--- src/rtl/mux_pkg.sv ---
// Shared definitions for the registered N-to-1 channel multiplexer.
// Holds the source-selection mode type and its two values.
package mux_pkg;

  typedef logic mux_mode_t;

  localparam mux_mode_t MODE_FIXED = 1'b0;
  localparam mux_mode_t MODE_RR    = 1'b1;

endpackage

--- src/rtl/rr_arbiter.sv ---
// Combinational round-robin arbiter: the first requester at or after ptr (mod N) wins.
// The pointer register is kept by the caller.
module rr_arbiter #(
  parameter int N    = 4,
  parameter int SELW = $clog2(N)
) (
  input  logic [N-1:0]    req,
  input  logic [SELW-1:0] ptr,
  output logic [N-1:0]    grant,
  output logic [SELW-1:0] grant_idx,
  output logic            grant_valid
);

  logic [N-1:0]  rot;
  logic [SELW:0] sum;

  // Rotate requests so that bit 0 is channel ptr, find the first set bit, then undo the rotation
  always_comb begin
    rot         = N'({req, req} >> ptr);
    sum         = '0;
    grant_valid = 1'b0;
    for (int i = 0; i < N; i++) begin
      if (!grant_valid && rot[i]) begin
        grant_valid = 1'b1;
        sum         = {1'b0, ptr} + (SELW+1)'(i);
      end
    end
    if (sum >= (SELW+1)'(N)) begin
      sum = sum - (SELW+1)'(N);
    end
    grant_idx = sum[SELW-1:0];
    grant     = grant_valid ? (N'(1) << grant_idx) : '0;
  end

endmodule

--- src/rtl/mux_n_rr.sv ---
// Registered N-to-1 valid/ready multiplexer with fixed-select or round-robin source choice.
// One output register gives one cycle of latency at full throughput.
module mux_n_rr
  import mux_pkg::*;
#(
  parameter int N    = 4,
  parameter int W    = 8,
  parameter int SELW = $clog2(N)
) (
  input  logic            clk,
  input  logic            rst_n,
  input  mux_mode_t       mode,
  input  logic [SELW-1:0] sel,
  input  logic [N-1:0]    in_valid,
  input  logic [N*W-1:0]  in_data,
  output logic [N-1:0]    in_ready,
  output logic            out_valid,
  output logic [W-1:0]    out_data,
  output logic [SELW-1:0] out_ch,
  input  logic            out_ready
);

  logic [SELW-1:0] ptr_q, ptr_d;
  logic            out_valid_q, out_valid_d;
  logic [W-1:0]    out_data_q, out_data_d;
  logic [SELW-1:0] out_ch_q, out_ch_d;

  logic [N-1:0]    rr_grant;
  logic [SELW-1:0] rr_grant_idx;
  logic            rr_grant_valid;

  logic [N-1:0]    fix_grant;
  logic            fix_valid;

  logic [N-1:0]    grant;
  logic [SELW-1:0] grant_idx;
  logic            grant_valid;
  logic            load;
  logic [W-1:0]    grant_data;

  rr_arbiter #(
    .N    (N),
    .SELW (SELW)
  ) u_rr_arbiter (
    .req         (in_valid),
    .ptr         (ptr_q),
    .grant       (rr_grant),
    .grant_idx   (rr_grant_idx),
    .grant_valid (rr_grant_valid)
  );

  // An out-of-range sel matches no channel and therefore never grants
  always_comb begin
    fix_valid = 1'b0;
    fix_grant = '0;
    for (int k = 0; k < N; k++) begin
      if (sel == SELW'(k)) begin
        fix_valid    = in_valid[k];
        fix_grant[k] = in_valid[k];
      end
    end
  end

  always_comb begin
    grant       = (mode == MODE_RR) ? rr_grant       : fix_grant;
    grant_idx   = (mode == MODE_RR) ? rr_grant_idx   : sel;
    grant_valid = (mode == MODE_RR) ? rr_grant_valid : fix_valid;
    load        = !out_valid_q || out_ready;
    in_ready    = (rst_n && load) ? grant : '0;
    grant_data  = '0;
    for (int k = 0; k < N; k++) begin
      if (grant[k]) begin
        grant_data = in_data[k*W +: W];
      end
    end
  end

  // Data and channel hold their last values when a load finds nothing to grant
  always_comb begin
    out_valid_d = out_valid_q;
    out_data_d  = out_data_q;
    out_ch_d    = out_ch_q;
    ptr_d       = ptr_q;
    if (load) begin
      out_valid_d = grant_valid;
      if (grant_valid) begin
        out_data_d = grant_data;
        out_ch_d   = grant_idx;
        if (mode == MODE_RR) begin
          ptr_d = (grant_idx == SELW'(N-1)) ? '0 : grant_idx + SELW'(1);
        end
      end
    end
  end

  always_ff @(posedge clk or negedge rst_n) begin
    if (!rst_n) begin
      out_valid_q <= 1'b0;
      out_data_q  <= '0;
      out_ch_q    <= '0;
      ptr_q       <= '0;
    end else begin
      out_valid_q <= out_valid_d;
      out_data_q  <= out_data_d;
      out_ch_q    <= out_ch_d;
      ptr_q       <= ptr_d;
    end
  end

  assign out_valid = out_valid_q;
  assign out_data  = out_data_q;
  assign out_ch    = out_ch_q;

endmodule
--- config.mk ---
export PLATFORM = asap7
export DESIGN_NAME = mux_n_rr
export DESIGN_NICKNAME = d
export VERILOG_FILES = /design/src/rtl/mux_pkg.sv /design/src/rtl/rr_arbiter.sv /design/src/rtl/mux_n_rr.sv
export SDC_FILE = /design/constraint.sdc
export NUM_CORES = 1
export LEC_CHECK = 0
export BUFFER_PORTS_ARGS = -buffer_cell BUFx4_ASAP7_75t_R
export CAP_MARGIN = 5
export CELL_PAD_IN_SITES_DETAIL_PLACEMENT = 0
export CELL_PAD_IN_SITES_GLOBAL_PLACEMENT = 1
export CORE_ASPECT_RATIO = 0.75
export CORE_MARGIN = 0.5
export CORE_UTILIZATION = 36
export CORNER = WC
export CTS_CLUSTER_SIZE = 20
export DETAILED_ROUTE_END_ITERATION = 6
export MAX_ROUTING_LAYER = M5
export PLACE_DENSITY_LB_ADDON = 0.1
export SYNTH_ARGS = -nofsm -noshare
export SYNTH_HDL_FRONTEND = slang
export SYNTH_SLANG_ARGS = --single-unit
--- constraint.sdc ---
# times in ps, capacitances in fF
create_clock -name clk -period 460 [get_ports clk]
set_input_delay 46 -clock clk [delete_from_list [all_inputs] [get_ports clk]]
set_output_delay 46 -clock clk [all_outputs]
set_load 2 [all_outputs]
### Word level (Yosys, flattened, before mapping)

Cells that the tools add are included.

* register bits: 13
* logic and storage cells: 54

* add/sub/neg operators: 5
* $lt $le $gt $ge: 1
* eq/ne operators: 4
* shift operators: 2
* multiplexer cells: 26
* reduce and logical (&&, ||, !) cells: 12

Operator list (number)
* 2-to-1 mux 8 bit: 4
* 2-to-1 mux 1 bit: 12
* 2-to-1 mux 4 bit: 3
* 2-to-1 mux 3 bit: 3
* 2-to-1 mux 2 bit: 4
* right shift 8 x 2 -> 4 bit: 1
* adder 2 x 2 -> 3 bit (second input constant): 2
* equality test 2 bit (second input constant): 3
* logical AND 1 bit: 4
* logical NOT 1 bit: 4
* left shift 1 x 2 -> 4 bit (first input constant): 1
* adder 2 x 1 -> 3 bit (second input constant): 1
* >= comparator 3 bit (second input constant): 1
* AND reduction 3 bit: 1
* adder 2 x 1 -> 2 bit (second input constant): 1
* equality test 2 x 1 -> 1 bit (second input constant): 1
* logical NOT 2 bit: 1
* AND reduction 2 bit: 1
* subtractor 2 x 1 -> 2 bit (second input constant): 1
* logical OR 1 bit: 1

### Longest topological paths before layout

Gate-level depths: netlist of the first run.

* word-level depth: 20
* mapped depth: 7

### Modules after synthesis

A second synthesis of the first run with hierarchy kept.

* cells, all modules: 165
* area total of the unflattened synthesis: 21.637 um2

By module, submodules not included
* mux_n_rr: instances 1, cells an instance 130, area each 17.788 um2, sequential area each 4.928 um2
* rr_arbiter: instances 1, cells an instance 35, area each 3.849 um2, sequential area each 0.000 um2

### Least setup slack after synthesis of the first run

Ideal clock, no wire load.

* kind: flip-flop to flip-flop
* start point: reg ptr_q[0]
* end point: reg out_data_q[0] (netlist: out_data[0])
* data arrival time: 348.9 ps
* data required time: 425.0 ps
* path slack: 76.2 ps
* stages on the path, launching flop included: 7
* path buffers: 0
* clock period less this slack: 383.8 ps
* cell sequence: DFFASRHQNx1 > AO21x1 > NAND2x1 > OA211x2 > AO22x2 > AO22x1 > OA31x2

* cells in the longest elaborated chain, start to end: 20

Ends and longest elaborated chain
* from (decl): line mux_n_rr.sv:23 `logic [SELW-1:0] ptr_q, ptr_d;`
* from (signal assigned): line mux_n_rr.sv:106 `ptr_q <= ptr_d;`
* right shift 8 x 2 -> 4 bit: line rr_arbiter.sv:19 `rot = N'({req, req} >> ptr);`
* 2-to-1 mux 1 bit: line rr_arbiter.sv:23 `if (!grant_valid && rot[i]) begin`
* logical NOT 1 bit: line rr_arbiter.sv:23
* logical AND 1 bit: line rr_arbiter.sv:23
* 2-to-1 mux 1 bit: line rr_arbiter.sv:23
* logical NOT 1 bit: line rr_arbiter.sv:23
* logical AND 1 bit: line rr_arbiter.sv:23
* 2-to-1 mux 1 bit: line rr_arbiter.sv:23
* logical NOT 1 bit: line rr_arbiter.sv:23
* logical AND 1 bit: line rr_arbiter.sv:23
* 2-to-1 mux 3 bit: line rr_arbiter.sv:23
* >= comparator 3 bit or subtractor 2 x 1 -> 2 bit (tied branches): line rr_arbiter.sv:28, rr_arbiter.sv:29
* 2-to-1 mux 2 bit: line rr_arbiter.sv:28 `if (sum >= (SELW+1)'(N)) begin`
* left shift 1 x 2 -> 4 bit: line rr_arbiter.sv:32 `grant = grant_valid ? (N'(1) << grant_idx) : '0;`
* 2-to-1 mux 4 bit: line rr_arbiter.sv:32
* 2-to-1 mux 4 bit: line mux_n_rr.sv:65 `grant = (mode == MODE_RR) ? rr_grant : fix_grant;`
* 2-to-1 mux 8 bit (4 in series): line mux_n_rr.sv:72 `if (grant[k]) begin`
* to (signal assigned): line mux_n_rr.sv:104 `out_data_q <= out_data_d;`
* to (decl): line mux_n_rr.sv:25 `logic [W-1:0] out_data_q, out_data_d;`

Parallel ways exist; a longest one is shown, timed or not.
A chain may end at the register's enable or synchronous reset.

### Worst setup path after layout of the first run

* start point: reg ptr_q[0]
* end point: out in_ready[2]

* cells in the longest elaborated chain, start to end: 17

Ends and longest elaborated chain
* right shift 8 x 2 -> 4 bit: line rr_arbiter.sv:19
* 2-to-1 mux 1 bit: line rr_arbiter.sv:23
* logical NOT 1 bit: line rr_arbiter.sv:23
* logical AND 1 bit: line rr_arbiter.sv:23
* 2-to-1 mux 1 bit: line rr_arbiter.sv:23
* logical NOT 1 bit: line rr_arbiter.sv:23
* logical AND 1 bit: line rr_arbiter.sv:23
* 2-to-1 mux 1 bit: line rr_arbiter.sv:23
* logical NOT 1 bit: line rr_arbiter.sv:23
* logical AND 1 bit: line rr_arbiter.sv:23
* 2-to-1 mux 3 bit: line rr_arbiter.sv:23
* >= comparator 3 bit or subtractor 2 x 1 -> 2 bit (tied branches): line rr_arbiter.sv:28, rr_arbiter.sv:29
* 2-to-1 mux 2 bit: line rr_arbiter.sv:28
* left shift 1 x 2 -> 4 bit: line rr_arbiter.sv:32
* 2-to-1 mux 4 bit (*): line rr_arbiter.sv:32
* 2-to-1 mux 4 bit (*): line mux_n_rr.sv:65
* 2-to-1 mux 4 bit (*): line mux_n_rr.sv:69 `in_ready = (rst_n && load) ? grant : '0;`
* to (decl): line mux_n_rr.sv:16 `output logic [N-1:0] in_ready,`

Every way passes the cells marked *; elsewhere a longest branch is shown, timed or not.

==> results by group, run 1 <==
Clock network
  – Clk buf depth: 2
  – Clock Latency Late Sink: approximately 60 ps
  – # clock sinks: 13
  – Clock root cell: BUFx2
  – Clock H-tree levels: 1
  – CTS tree: done
  – Clk slew on worst S/H paths: about 37 ps
  – Cts bufs inserted: 3

Finish
  – Final instance area: around 25 sq um
  – Most frequent cells in the layout: BUFx4 (53), INVx1 (37), AO21x1 (16)
  – Area delta synth->final: 48.3%
  – Leading cell type in the layout, fill and taps excluded: BUFx4
  – Fraction of layout cells with a size suffix above 1: roughly 44%
  – Antenna diodes: 0
  – Post-layout nets: roughly 260

Logic synthesis
  – Synth async-reset ratio: 100%
  – Sequential area share after synthesis: 29.3%
  – Synth Flop Type: DFFASRHQNx1
  – Avg Cell Area, Syn: between 0.1 and 0.15 sq um
  – Synth Warn #: 1
  – Synthesized cell area: between 15 and 20 sq um
  – Post-synth cell types: 30
  – Syn Inst Count: 134
  – Number of synthesized register bits: 13

Worst hold path
  – Hold WC Path Type: in -> async

Placed design
  – DPL Wire Length: approximately 330 microns
  – Pre-CTS WS: 44.8 ps
  – Placed cell areas: roughly 24 sq um
  – GPL Wtd Cong: 0.579
  – I/O Buffers: 56

Timing
  – Fin. Hold Viols: 0
  – Worst hold margin: 7.48 ps
  – RSZ-0062 raised after global routing: true
  – Setup violators final: 0
  – Clock skew: about 3.3 ps
  – Final worst-path cycle share: 99.4%
  – Rel. slew slack: about 67%
  – Slew @ Worst Pin: ~110 ps
  – Pins Over Slew Limit: 0
  – Min Clock Period, post-route: approximately 460 ps
  – Final WS setup: roughly 2.8 ps
  – FMAX: approximately 2.2 GHz

Setup path
  – R2r setup slk: approximately 24 ps
  – CP Launch Point: ptr_q[0]$_DFFE_PN0P_
  – Worst reg2reg startpoint: ptr_q[0]$_DFFE_PN0P_
  – WS Path Type: reg -> out
  – Reg2Reg Depth: 7
  – R2r endpoint: out_data[1]$_DFFE_PN0P_
  – Crit path arrival time: 411 ps
  – CP Capture Point: in_ready[2]
  – Kind of end point of the critical path: primary output
  – Worst path required time: ~410 ps
  – CP Launch Type: flop
  – Crit path max fanout: 5

Drt
  – TritonRoute pass-1 iters: 3
  – Vias/cell: 6.13
  – Detailed Route Iter0 Violations: 43
  – Via Count: approximately 1.6k
  – Routed WL: 412 microns
  – # DRC: 0
  – Antenna viol nets, final: 0
  – Post-DR wirelength/cell: around 1.6 microns

Die
  – # IOs: between 50 and 60
  – Core Footprint: between 40 and 50 sq um
  – Starting density of the core: between 30% and 40%
  – Die Span X: between 8 and 9 microns
  – Row cnt: 21
  – Area of the die: just over 60 sq um
  – Die span in y: 6.92 microns

Power and ir drop
  – Comb pwr share: about 57%
  – Clock power frac: ~13%
  – Power per cell area: a little under 5000 mW/mm^2
  – Internal Power: between 80 and 90 uW
  – Register share of total power: between 30% and 40%
  – Leakage: about 0.26 uW
  – VDD IR max: 1.59 mV
  – Sw frac: 35.1%
  – Sw power: ~44 uW

GRT
  – Total grt overflow: 0
  – First-pass GRT wire length: 653 microns
  – Largest net degree at the start of global routing: 18
  – Vias in the first global route: 1504
  – Global Route Usage Sum: roughly 11%

Outcome
  – Outcome: finished clean

Run
  – Max cap viols: 0
[worst max-delay path: stages, from the launching register on]
cell         delay [ps]
DFFASRHQNx1         119
AO21x1               45
NAND2x1              29
OA211x2              49
AO22x2               38
AND3x1               42
BUFx6f               28
[power by group through the flow]
stage	Sequential (uW)	Clock (uW)	Combinational (uW)
after floorplan	37.7	0	45.4
after global placement	38.0	0	68.2
after detailed placement	38.1	0	68.4
after CTS	37.2	15.8	71.0
after global routing	37.5	16.5	74.2
final	37.2	15.5	71.3
[synth_stat cells (all sizes together) (2+ instances only)]
library cell | instances | area share [%]
NOR2 | 2 | 1.0
INV | 37 | 9.6
AO22 | 9 | 7.1
OAI22 | 8 | 6.9
AOI21 | 5 | 3.5
OA31 | 8 | 10
NAND2 | 4 | 2.4
AO221 | 2 | 1.7
AO21 | 17 | 8.9
OR2 | 2 | 1.0
BUF | 4 | 2.9
AND4 | 2 | 1.3
DFFASRHQN | 13 | 29
AND3 | 8 | 4.2
OA21 | 3 | 1.8
OA211 | 2 | 1.4
AND2 | 2 | 1.4
[cells by family (layout without fill, tap and decap cells)]
family | after synthesis | in the layout | share of synthesized area (%)
AO/OA/AOI/OAI | 57 | 57 | 44.9
buffers and inverters | 41 | 107 | 12.6
AND/OR/NAND/NOR | 21 | 21 | 12.0
flip-flops | 13 | 13 | 29.3
other | 1 | 13 | 0.260
XOR/XNOR | 1 | 1 | 0.954
[per-stage QoR]
step | utilization [%] | setup TNS (ps) | instances | total power [uW]
3_5_place_dp | 54.2 | 0 | 244 | 107
2_1_floorplan | - | 0 | 146 | 83.0
3_3_place_gp | 54.2 | 0 | 244 | 106
5_1_grt | 56.2 | -15.9 | 254 | 128
4_1_cts | 55.9 | 0 | 254 | 124
6_report | 56.2 | 0 | 254 | 124
[worst min-delay path by stage]
stage	startpoint	endpoint	slack, ps
2_1_floorplan	rst_n	out_ch[0]$_DFFE_PN0P_	18
3_3_place_gp	rst_n	ptr_q[1]$_DFFE_PN0P_	59
3_5_place_dp	rst_n	ptr_q[1]$_DFFE_PN0P_	59
4_1_cts	rst_n	ptr_q[1]$_DFFE_PN0P_	7
5_1_grt	rst_n	ptr_q[1]$_DFFE_PN0P_	3
6_report	rst_n	ptr_q[1]$_DFFE_PN0P_	7
[flip-flops by register name, summed over array words and instances, names as in the netlist]
name       count
out_data       8
out_ch         2
ptr_q          2
out_valid      1
[layout make-up]
type	count	area, sq um
Clock buffer	4	0.292
Fill cell	259	19.5
Inverter	37	1.62
Multi-Input combinational cell	79	9.72
Sequential cell	13	4.93
Tap cell	42	1.22
Tie cell	13	0.569
Timing Repair Buffer	66	6.58
[per-layer routing]
layer | up-vias | wire, microns | track usage [%]
M7 | - | 0 | -
M6 | 0 | 0 | -
M5 | 0 | 20 | 3.31
M4 | 28 | 51 | 1.43
M3 | 127 | 166 | 13.7
M2 | 795 | 173 | 22.8
M1 | 606 | - | -
[what timing repair did]
item	in CTS	in global routing
hold endpoints to repair	13	0
pin swaps	5	2
resized for setup	1	5
setup endpoints to repair	3	4
setup buffers	5	0
cloned	0	0
hold buffers	1	0
Power figures use the tool's default switching activity.
==> inputs of run 2 (changes only) <==
--- a/config.mk
+++ b/config.mk
@@ -10,7 +10,7 @@
 export CELL_PAD_IN_SITES_DETAIL_PLACEMENT = 0
 export CELL_PAD_IN_SITES_GLOBAL_PLACEMENT = 1
 export CORE_ASPECT_RATIO = 0.75
-export CORE_MARGIN = 0.5
+export CORE_MARGIN = 2.5
 export CORE_UTILIZATION = 36
 export CORNER = WC
 export CTS_CLUSTER_SIZE = 20
==> constraint.sdc (replaced) <==
# times in ps, capacitances in fF
create_clock -name clk -period 426 [get_ports clk]
set_input_delay 42.6 -clock clk [delete_from_list [all_inputs] [get_ports clk]]
set_output_delay 42.6 -clock clk [all_outputs]
set_load 2 [all_outputs]
==> run 2 against run 1 <==
The flow now finishes with violations (setup timing). Power increased by 16%. First-iteration DRC count decreased by 63%. Utilization increased by 2.8 points. Worst setup slack got worse by 32 ps. Global-route usage decreased by 5.3 points. Clock-buffer cell count unchanged. Sequential cell count unchanged. Combinational power increased by 22%. Sequential share of layout area decreased by 0.94 points. Clock power increased by 3%. Critical path type unchanged.
==> results by group, run 2 (synthesized netlist as in run 1, its figures left out) <==
Placed design
  – Placed cell areas: 24.2 sq um (+0.61%)
  – Pre-CTS WS: 14.1 ps (-30.7 ps)
  – I/O Buffers: 56 (unchanged)
  – GPL Wtd Cong: 0.570 (-1.6%)
  – DPL Wire Length: 424 microns (+28%)

Setup path
  – Reg2Reg Depth: 12 (+5)
  – Worst path required time: 383 ps (-31 ps)
  – WS Path Type: reg -> out
  – Slowest cell on the critical path: DFFASRHQNx1
  – Crit-path cells: AO21x1 > NAND2x1 > OA211x2 > AO22x2 > AND3x1 > BUFx6f
  – Kind of end point of the critical path: primary output
  – CP Launch Type: flop
  – Crit path arrival time: 413 ps (about the same)
  – Crit path max fanout: 5 (unchanged)
  – Worst reg2reg startpoint: ptr_q[1]$_DFFE_PN0P_
  – R2r setup slk: -21 ps (-45 ps)
  – Max incr delay on CP: 118 ps (about the same)
  – CP Launch Point: ptr_q[0]$_DFFE_PN0P_
  – R2r endpoint: ptr_q[1]$_DFFE_PN0P_

GRT
  – Global Route Usage Sum: 5.59% (-5.3 points)
  – Total grt overflow: 0 (unchanged)
  – Largest net degree at the start of global routing: 18 (unchanged)
  – First-pass GRT wire length: 768 microns (+18%)
  – Vias in the first global route: 1479 (-1.7%)

Power and ir drop
  – Leakage: 0.290 uW (+9.8%)
  – PnR Total Power: 144 uW (+16%)
  – Power per cell area: 5490 mW/mm^2 (+10%)
  – VDD IR max: 1.56 mV (-1.3%)

Finish
  – Final instance area: 26.2 sq um (+5.0%)
  – Post-layout nets: 266 (+4.3%)
  – Area delta synth->final: 55.7%
  – Largest register FFs: 8 (unchanged)
  – Fraction of layout cells with a size suffix above 1: 47.1% (+3.2 points)
  – Antenna diodes: 0 (unchanged)
  – Leading cell type in the layout, fill and taps excluded: BUFx4
  – Most frequent cells in the layout: BUFx4 (52), INVx1 (37), BUFx2 (19)

Die
  – Row cnt: 21 (unchanged)
  – Die Span X: 12.9 microns (+45%)
  – Die span in y: 10.9 microns (+58%)
  – Core Footprint: 44.4 sq um (unchanged)
  – Area of the die: 141 sq um (+130%)
  – Starting density of the core: 37.9% (unchanged)
  – # IOs: 57 (unchanged)

Drt
  – Uppermost layer routed: M5
  – Routed WL: 502 microns (+22%)
  – Antenna viol nets, final: 0 (unchanged)
  – Vias/cell: 5.84 (-4.7%)
  – Post-DR wirelength/cell: 1.89 microns (+17%)
  – Detailed Route Iter0 Violations: 16 (-63%)
  – M4 Wirelength: 80 microns (+57%)
  – TritonRoute pass-1 iters: 2 (-1)
  – M2 Wirelength: 184 microns (+6.4%)
  – # DRC: 0 (unchanged)
  – Via Count: 1547 (-0.58%)
  – M3 routed WL: 185 microns (+11%)

Timing
  – Rel. slew slack: 67.3% (+0.75 points)
  – Min Clock Period, post-route: roughly 460 ps
  – Final worst-path cycle share: 107%
  – Pins Over Slew Limit: 0 (unchanged)
  – Slew @ Worst Pin: 105 ps (-2.39 ps)
  – TNS Setup: -193 ps (-193 ps)
  – Clock skew: 2.72 ps (-0.614 ps)
  – RSZ-0062 raised after global routing: true
  – FMAX: about 2.2 GHz
  – Fin. Hold Viols: 0 (unchanged)
  – Setup violators final: 12 (+12)
  – Final WS setup: -29.3 ps (-32.0 ps)

Clock network
  – Clk slew on worst S/H paths: 36 ps (about the same)
  – Clk buf depth: 2 (unchanged)
  – Clock H-tree levels: 1 (unchanged)
  – CTS tree: done
  – Clock Latency Late Sink: 59 ps (about the same)
  – Cts bufs inserted: 3 (unchanged)
  – Clock root cell: BUFx2
  – # clock sinks: 13 (unchanged)

Run
  – Max cap viols: 0 (unchanged)

Worst hold path
  – Hold WC Path Type: in -> async

Outcome
  – Failing checks: setup timing
  – Outcome: finished, violations left
[run 2: layout make-up]
cell class / instances / area (sq um)
fill: 265 / 18.2
multi-input combinational: 79 / 9.74
timing repair buffer: 77 / 7.80
sequential: 13 / 4.93
inverter: 37 / 1.62
tap: 42 / 1.22
tie: 13 / 0.569
clock buffer: 4 / 0.292
[run 2: worst max-delay path by stage]
stage	slack [ps]	endpoint	depth (start not counted)
finish	-29	in_ready[2]	6
global route	-44	in_ready[3]	7
CTS	-28	in_ready[2]	6
detailed placement	14	out_data[0]$_DFFE_PN0P_	6
global placement	12	out_data[0]$_DFFE_PN0P_	6
floorplan	42	out_data[0]$_DFFE_PN0P_	6
[run 2: per-stage QoR]
step	utilization (%)	hold slack, ps	cells
2_1_floorplan	-	14.4	146
3_3_place_gp	54.5	55.9	244
3_5_place_dp	54.5	56.1	244
4_1_cts	58.2	5.20	264
5_1_grt	58.9	3.28	265
6_report	58.9	6.21	265
[run 2: routing by layer]
metal  vias up  track usage, %
M7           -               -
M6           0               -
M5           0            3.09
M4          31            2.84
M3         112            6.69
M2         776            8.88
M1         628               -
[run 2: critical path, delay by kind of cell (launching register included)]
family | cells | cell delay (ps)
AOI/OAI and AO/OA | 3 | 134
buffers and inverters | 1 | 28
DFF | 1 | 118
and+or+nand+nor | 2 | 72
[run 2: where the power goes]
part	internal, uW	switching [uW]	total [uW]
clock network	7.40	8.56	16.0
registers	36.7	3.68	40.4
logic	50.3	36.7	87.3
total	94.4	48.9	144
[run 2: timing repair]
item	4_1_cts	5_1_grt
setup endpoints to repair	4	13
endpoints found under the hold margin	13	0
hold buffers	1	0
setup buffers	15	2
pin swaps	8	5
gates resized for setup	8	6
==> inputs of run 3 (changes only) <==
--- a/config.mk
+++ b/config.mk
@@ -16,7 +16,7 @@
 export CTS_CLUSTER_SIZE = 20
 export DETAILED_ROUTE_END_ITERATION = 6
 export MAX_ROUTING_LAYER = M5
-export PLACE_DENSITY_LB_ADDON = 0.1
+export PLACE_DENSITY = 0.77
 export SYNTH_ARGS = -nofsm -noshare
 export SYNTH_HDL_FRONTEND = slang
 export SYNTH_SLANG_ARGS = --single-unit
==> run 3 against run 2 <==
The flow still finishes with violations (setup timing). Global-route usage grew 0.38 points. Cell count is 1.1% higher. Sequential power hardly changed. Non-clock buffer count is 3 higher. Maximum frequency increased by 1.2%. Largest cell class unchanged. Largest power group unchanged.
==> results by group, run 3 (synthesized netlist as in run 1, its figures left out) <==
Setup path
  – R2r setup slk: -6 ps (+15 ps)
  – WS Path Type: reg -> out
  – Slowest cell on the critical path: DFFASRHQNx1
  – Worst path required time: 383 ps (about the same)
  – Crit path arrival time: 407 ps (-5 ps)
  – Delay-heaviest family, CP: compound AO/OA/AOI/OAI gates
  – Reg2Reg Depth: 8 (-4)
  – Stages on worst setup path: 6 (unchanged)
  – Max incr delay on CP: 116 ps (about the same)
  – Crit-path cells: AO21x1 > NAND2x1 > OA211x2 > AO22x2 > AND3x1 > BUFx6f
  – Kind of end point of the critical path: primary output
  – CP Launch Type: flop
  – Buf/Inv on CP: 1 (unchanged)
  – Crit path max fanout: 5 (unchanged)
  – R2r endpoint: out_data[4]$_DFFE_PN0P_
  – Worst reg2reg startpoint: ptr_q[1]$_DFFE_PN0P_

Finish
  – Antenna diodes: 0 (unchanged)
  – Most frequent cells in the layout: BUFx4 (52), INVx1 (37), BUFx2 (23)
  – Finished Layout Cells: 268 (+1.1%)
  – Largest register FFs: 8 (unchanged)
  – Fin util: 58.7% (-0.23 points)
  – Post-layout nets: 269 (+1.1%)
  – Fraction of layout cells with a size suffix above 1: 47.3% (+0.26 points)
  – Area delta synth->final: 55.1%
  – Leading cell type in the layout, fill and taps excluded: BUFx4

Drt
  – # DRC: 0 (unchanged)
  – Antenna viol nets, final: 0 (unchanged)
  – Via Count: 1573 (+1.7%)
  – TritonRoute pass-1 iters: 4 (+2)
  – Routed WL: 529 microns (+5.4%)
  – Detailed Route Iter0 Violations: 62 (+46)
  – Post-DR wirelength/cell: 1.97 microns (+4.2%)
  – Vias/cell: 5.87 (+0.54%)

Clock network
  – Clock root cell: BUFx2
  – Clk slew on worst S/H paths: 38 ps (+2 ps)
  – Cts bufs inserted: 3 (unchanged)
  – Clock H-tree levels: 1 (unchanged)
  – # clock sinks: 13 (unchanged)
  – Clk buf depth: 2 (unchanged)
  – Clock Latency Late Sink: 61 ps (+2 ps)
  – CTS tree: done

Timing
  – Rel. slew slack: 67.0% (-0.36 points)
  – Min Clock Period, post-route: 450 ps (-5.33 ps)
  – TNS Setup: -105 ps (+88.1 ps)
  – Final WS setup: -23.9 ps (+5.33 ps)
  – RSZ-0062 raised after global routing: true
  – Pins Over Slew Limit: 0 (unchanged)
  – Setup violators final: 12 (unchanged)
  – Fin. Hold Viols: 0 (unchanged)
  – Slew @ Worst Pin: 106 ps (+1.17 ps)
  – Clock skew: 3.11 ps (+0.397 ps)
  – Final worst-path cycle share: 106% (-1.3 points)
  – Worst hold margin: 6.21 ps (+0.000100 ps)
  – FMAX: 2.22 GHz (+1.2%)

GRT
  – Largest net degree at the start of global routing: 18 (unchanged)
  – Total grt overflow: 0 (unchanged)
  – Global Route Usage Sum: 5.97% (+0.38 points)
  – First-pass GRT wire length: 823 microns (+7.2%)
  – Vias in the first global route: 1535 (+3.8%)

Die
  – Die span in y: 10.9 microns (unchanged)
  – Row cnt: 21 (unchanged)
  – # IOs: 57 (unchanged)
  – Core Footprint: 44.4 sq um (unchanged)
  – Die Span X: 12.9 microns (unchanged)
  – Area of the die: 141 sq um (unchanged)
  – Starting density of the core: 37.9% (unchanged)

Worst hold path
  – Hold WC Path Type: in -> async

Power and ir drop
  – Power per cell area: 5480 mW/mm^2 (-0.12%)
  – Leakage: 0.285 uW (-2.0%)
  – VDD IR max: 1.73 mV (+11%)
  – PnR Total Power: 143 uW (-0.51%)

Placed design
  – I/O Buffers: 56 (unchanged)
  – Placed cell count: 246 (+0.82%)
  – GPL Wtd Cong: 0.614 (+7.8%)
  – DPL Wire Length: 442 microns (+4.1%)

Run
  – Max cap viols: 0 (unchanged)

Outcome
  – Outcome: finished, violations left
  – Failing checks: setup timing
run 3: worst max path at each step:
stage / startpoint / end / slack [ps]
6_report: ptr_q[0]$_DFFE_PN0P_ / in_ready[2] / -24
5_1_grt: ptr_q[0]$_DFFE_PN0P_ / in_ready[2] / -42
4_1_cts: ptr_q[1]$_DFFE_PN0P_ / in_ready[3] / -31
3_5_place_dp: ptr_q[0]$_DFFE_PN0P_ / out_data[4]$_DFFE_PN0P_ / 15
3_3_place_gp: ptr_q[0]$_DFFE_PN0P_ / out_data[3]$_DFFE_PN0P_ / 14
2_1_floorplan: ptr_q[0]$_DFFE_PN0P_ / out_data[0]$_DFFE_PN0P_ / 42
run 3: area by class of cell:
| type | count | area [sq um] |
|---|---|---|
| Multi-Input combinational cell | 79 | 9.72 |
| Fill cell | 265 | 18.3 |
| Clock buffer | 4 | 0.292 |
| Tie cell | 13 | 0.569 |
| Inverter | 37 | 1.62 |
| Timing Repair Buffer | 80 | 7.71 |
| Tap cell | 42 | 1.22 |
| Sequential cell | 13 | 4.93 |
run 3: through the flow:
| step | setup WS (ps) | cell area (sq um) |
|---|---|---|
| 2_1_floorplan | 42.2 | 17.3 |
| 3_3_place_gp | 14.3 | 24.2 |
| 3_5_place_dp | 14.8 | 24.2 |
| 4_1_cts | -31.2 | 26.0 |
| 5_1_grt | -42.2 | 26.1 |
| 6_report | -23.9 | 26.1 |
run 3: power by group:
part / switching (uW) / internal [uW]
clock: 9.19 / 7.41
sequential: 3.74 / 36.7
combinational: 36.7 / 48.9
total: 49.6 / 93.0
run 3: repair_timing:
item	CTS	global route
hold buffers	1	0
hold endpoints to repair	13	0
setup endpoints to repair	4	13
cloned	0	0
resized for setup	12	1
setup buffers	16	3
pin swaps	8	3
run 3: routing by layer:
metal  vias up  track usage (%)  routed length (microns)
M6           0                -                        0
M7           -                -                        0
M5           0             2.21                       37
M1         634                -                        -
M3          93             8.39                      228
M2         814             9.83                      198
M4          32             2.08                       64
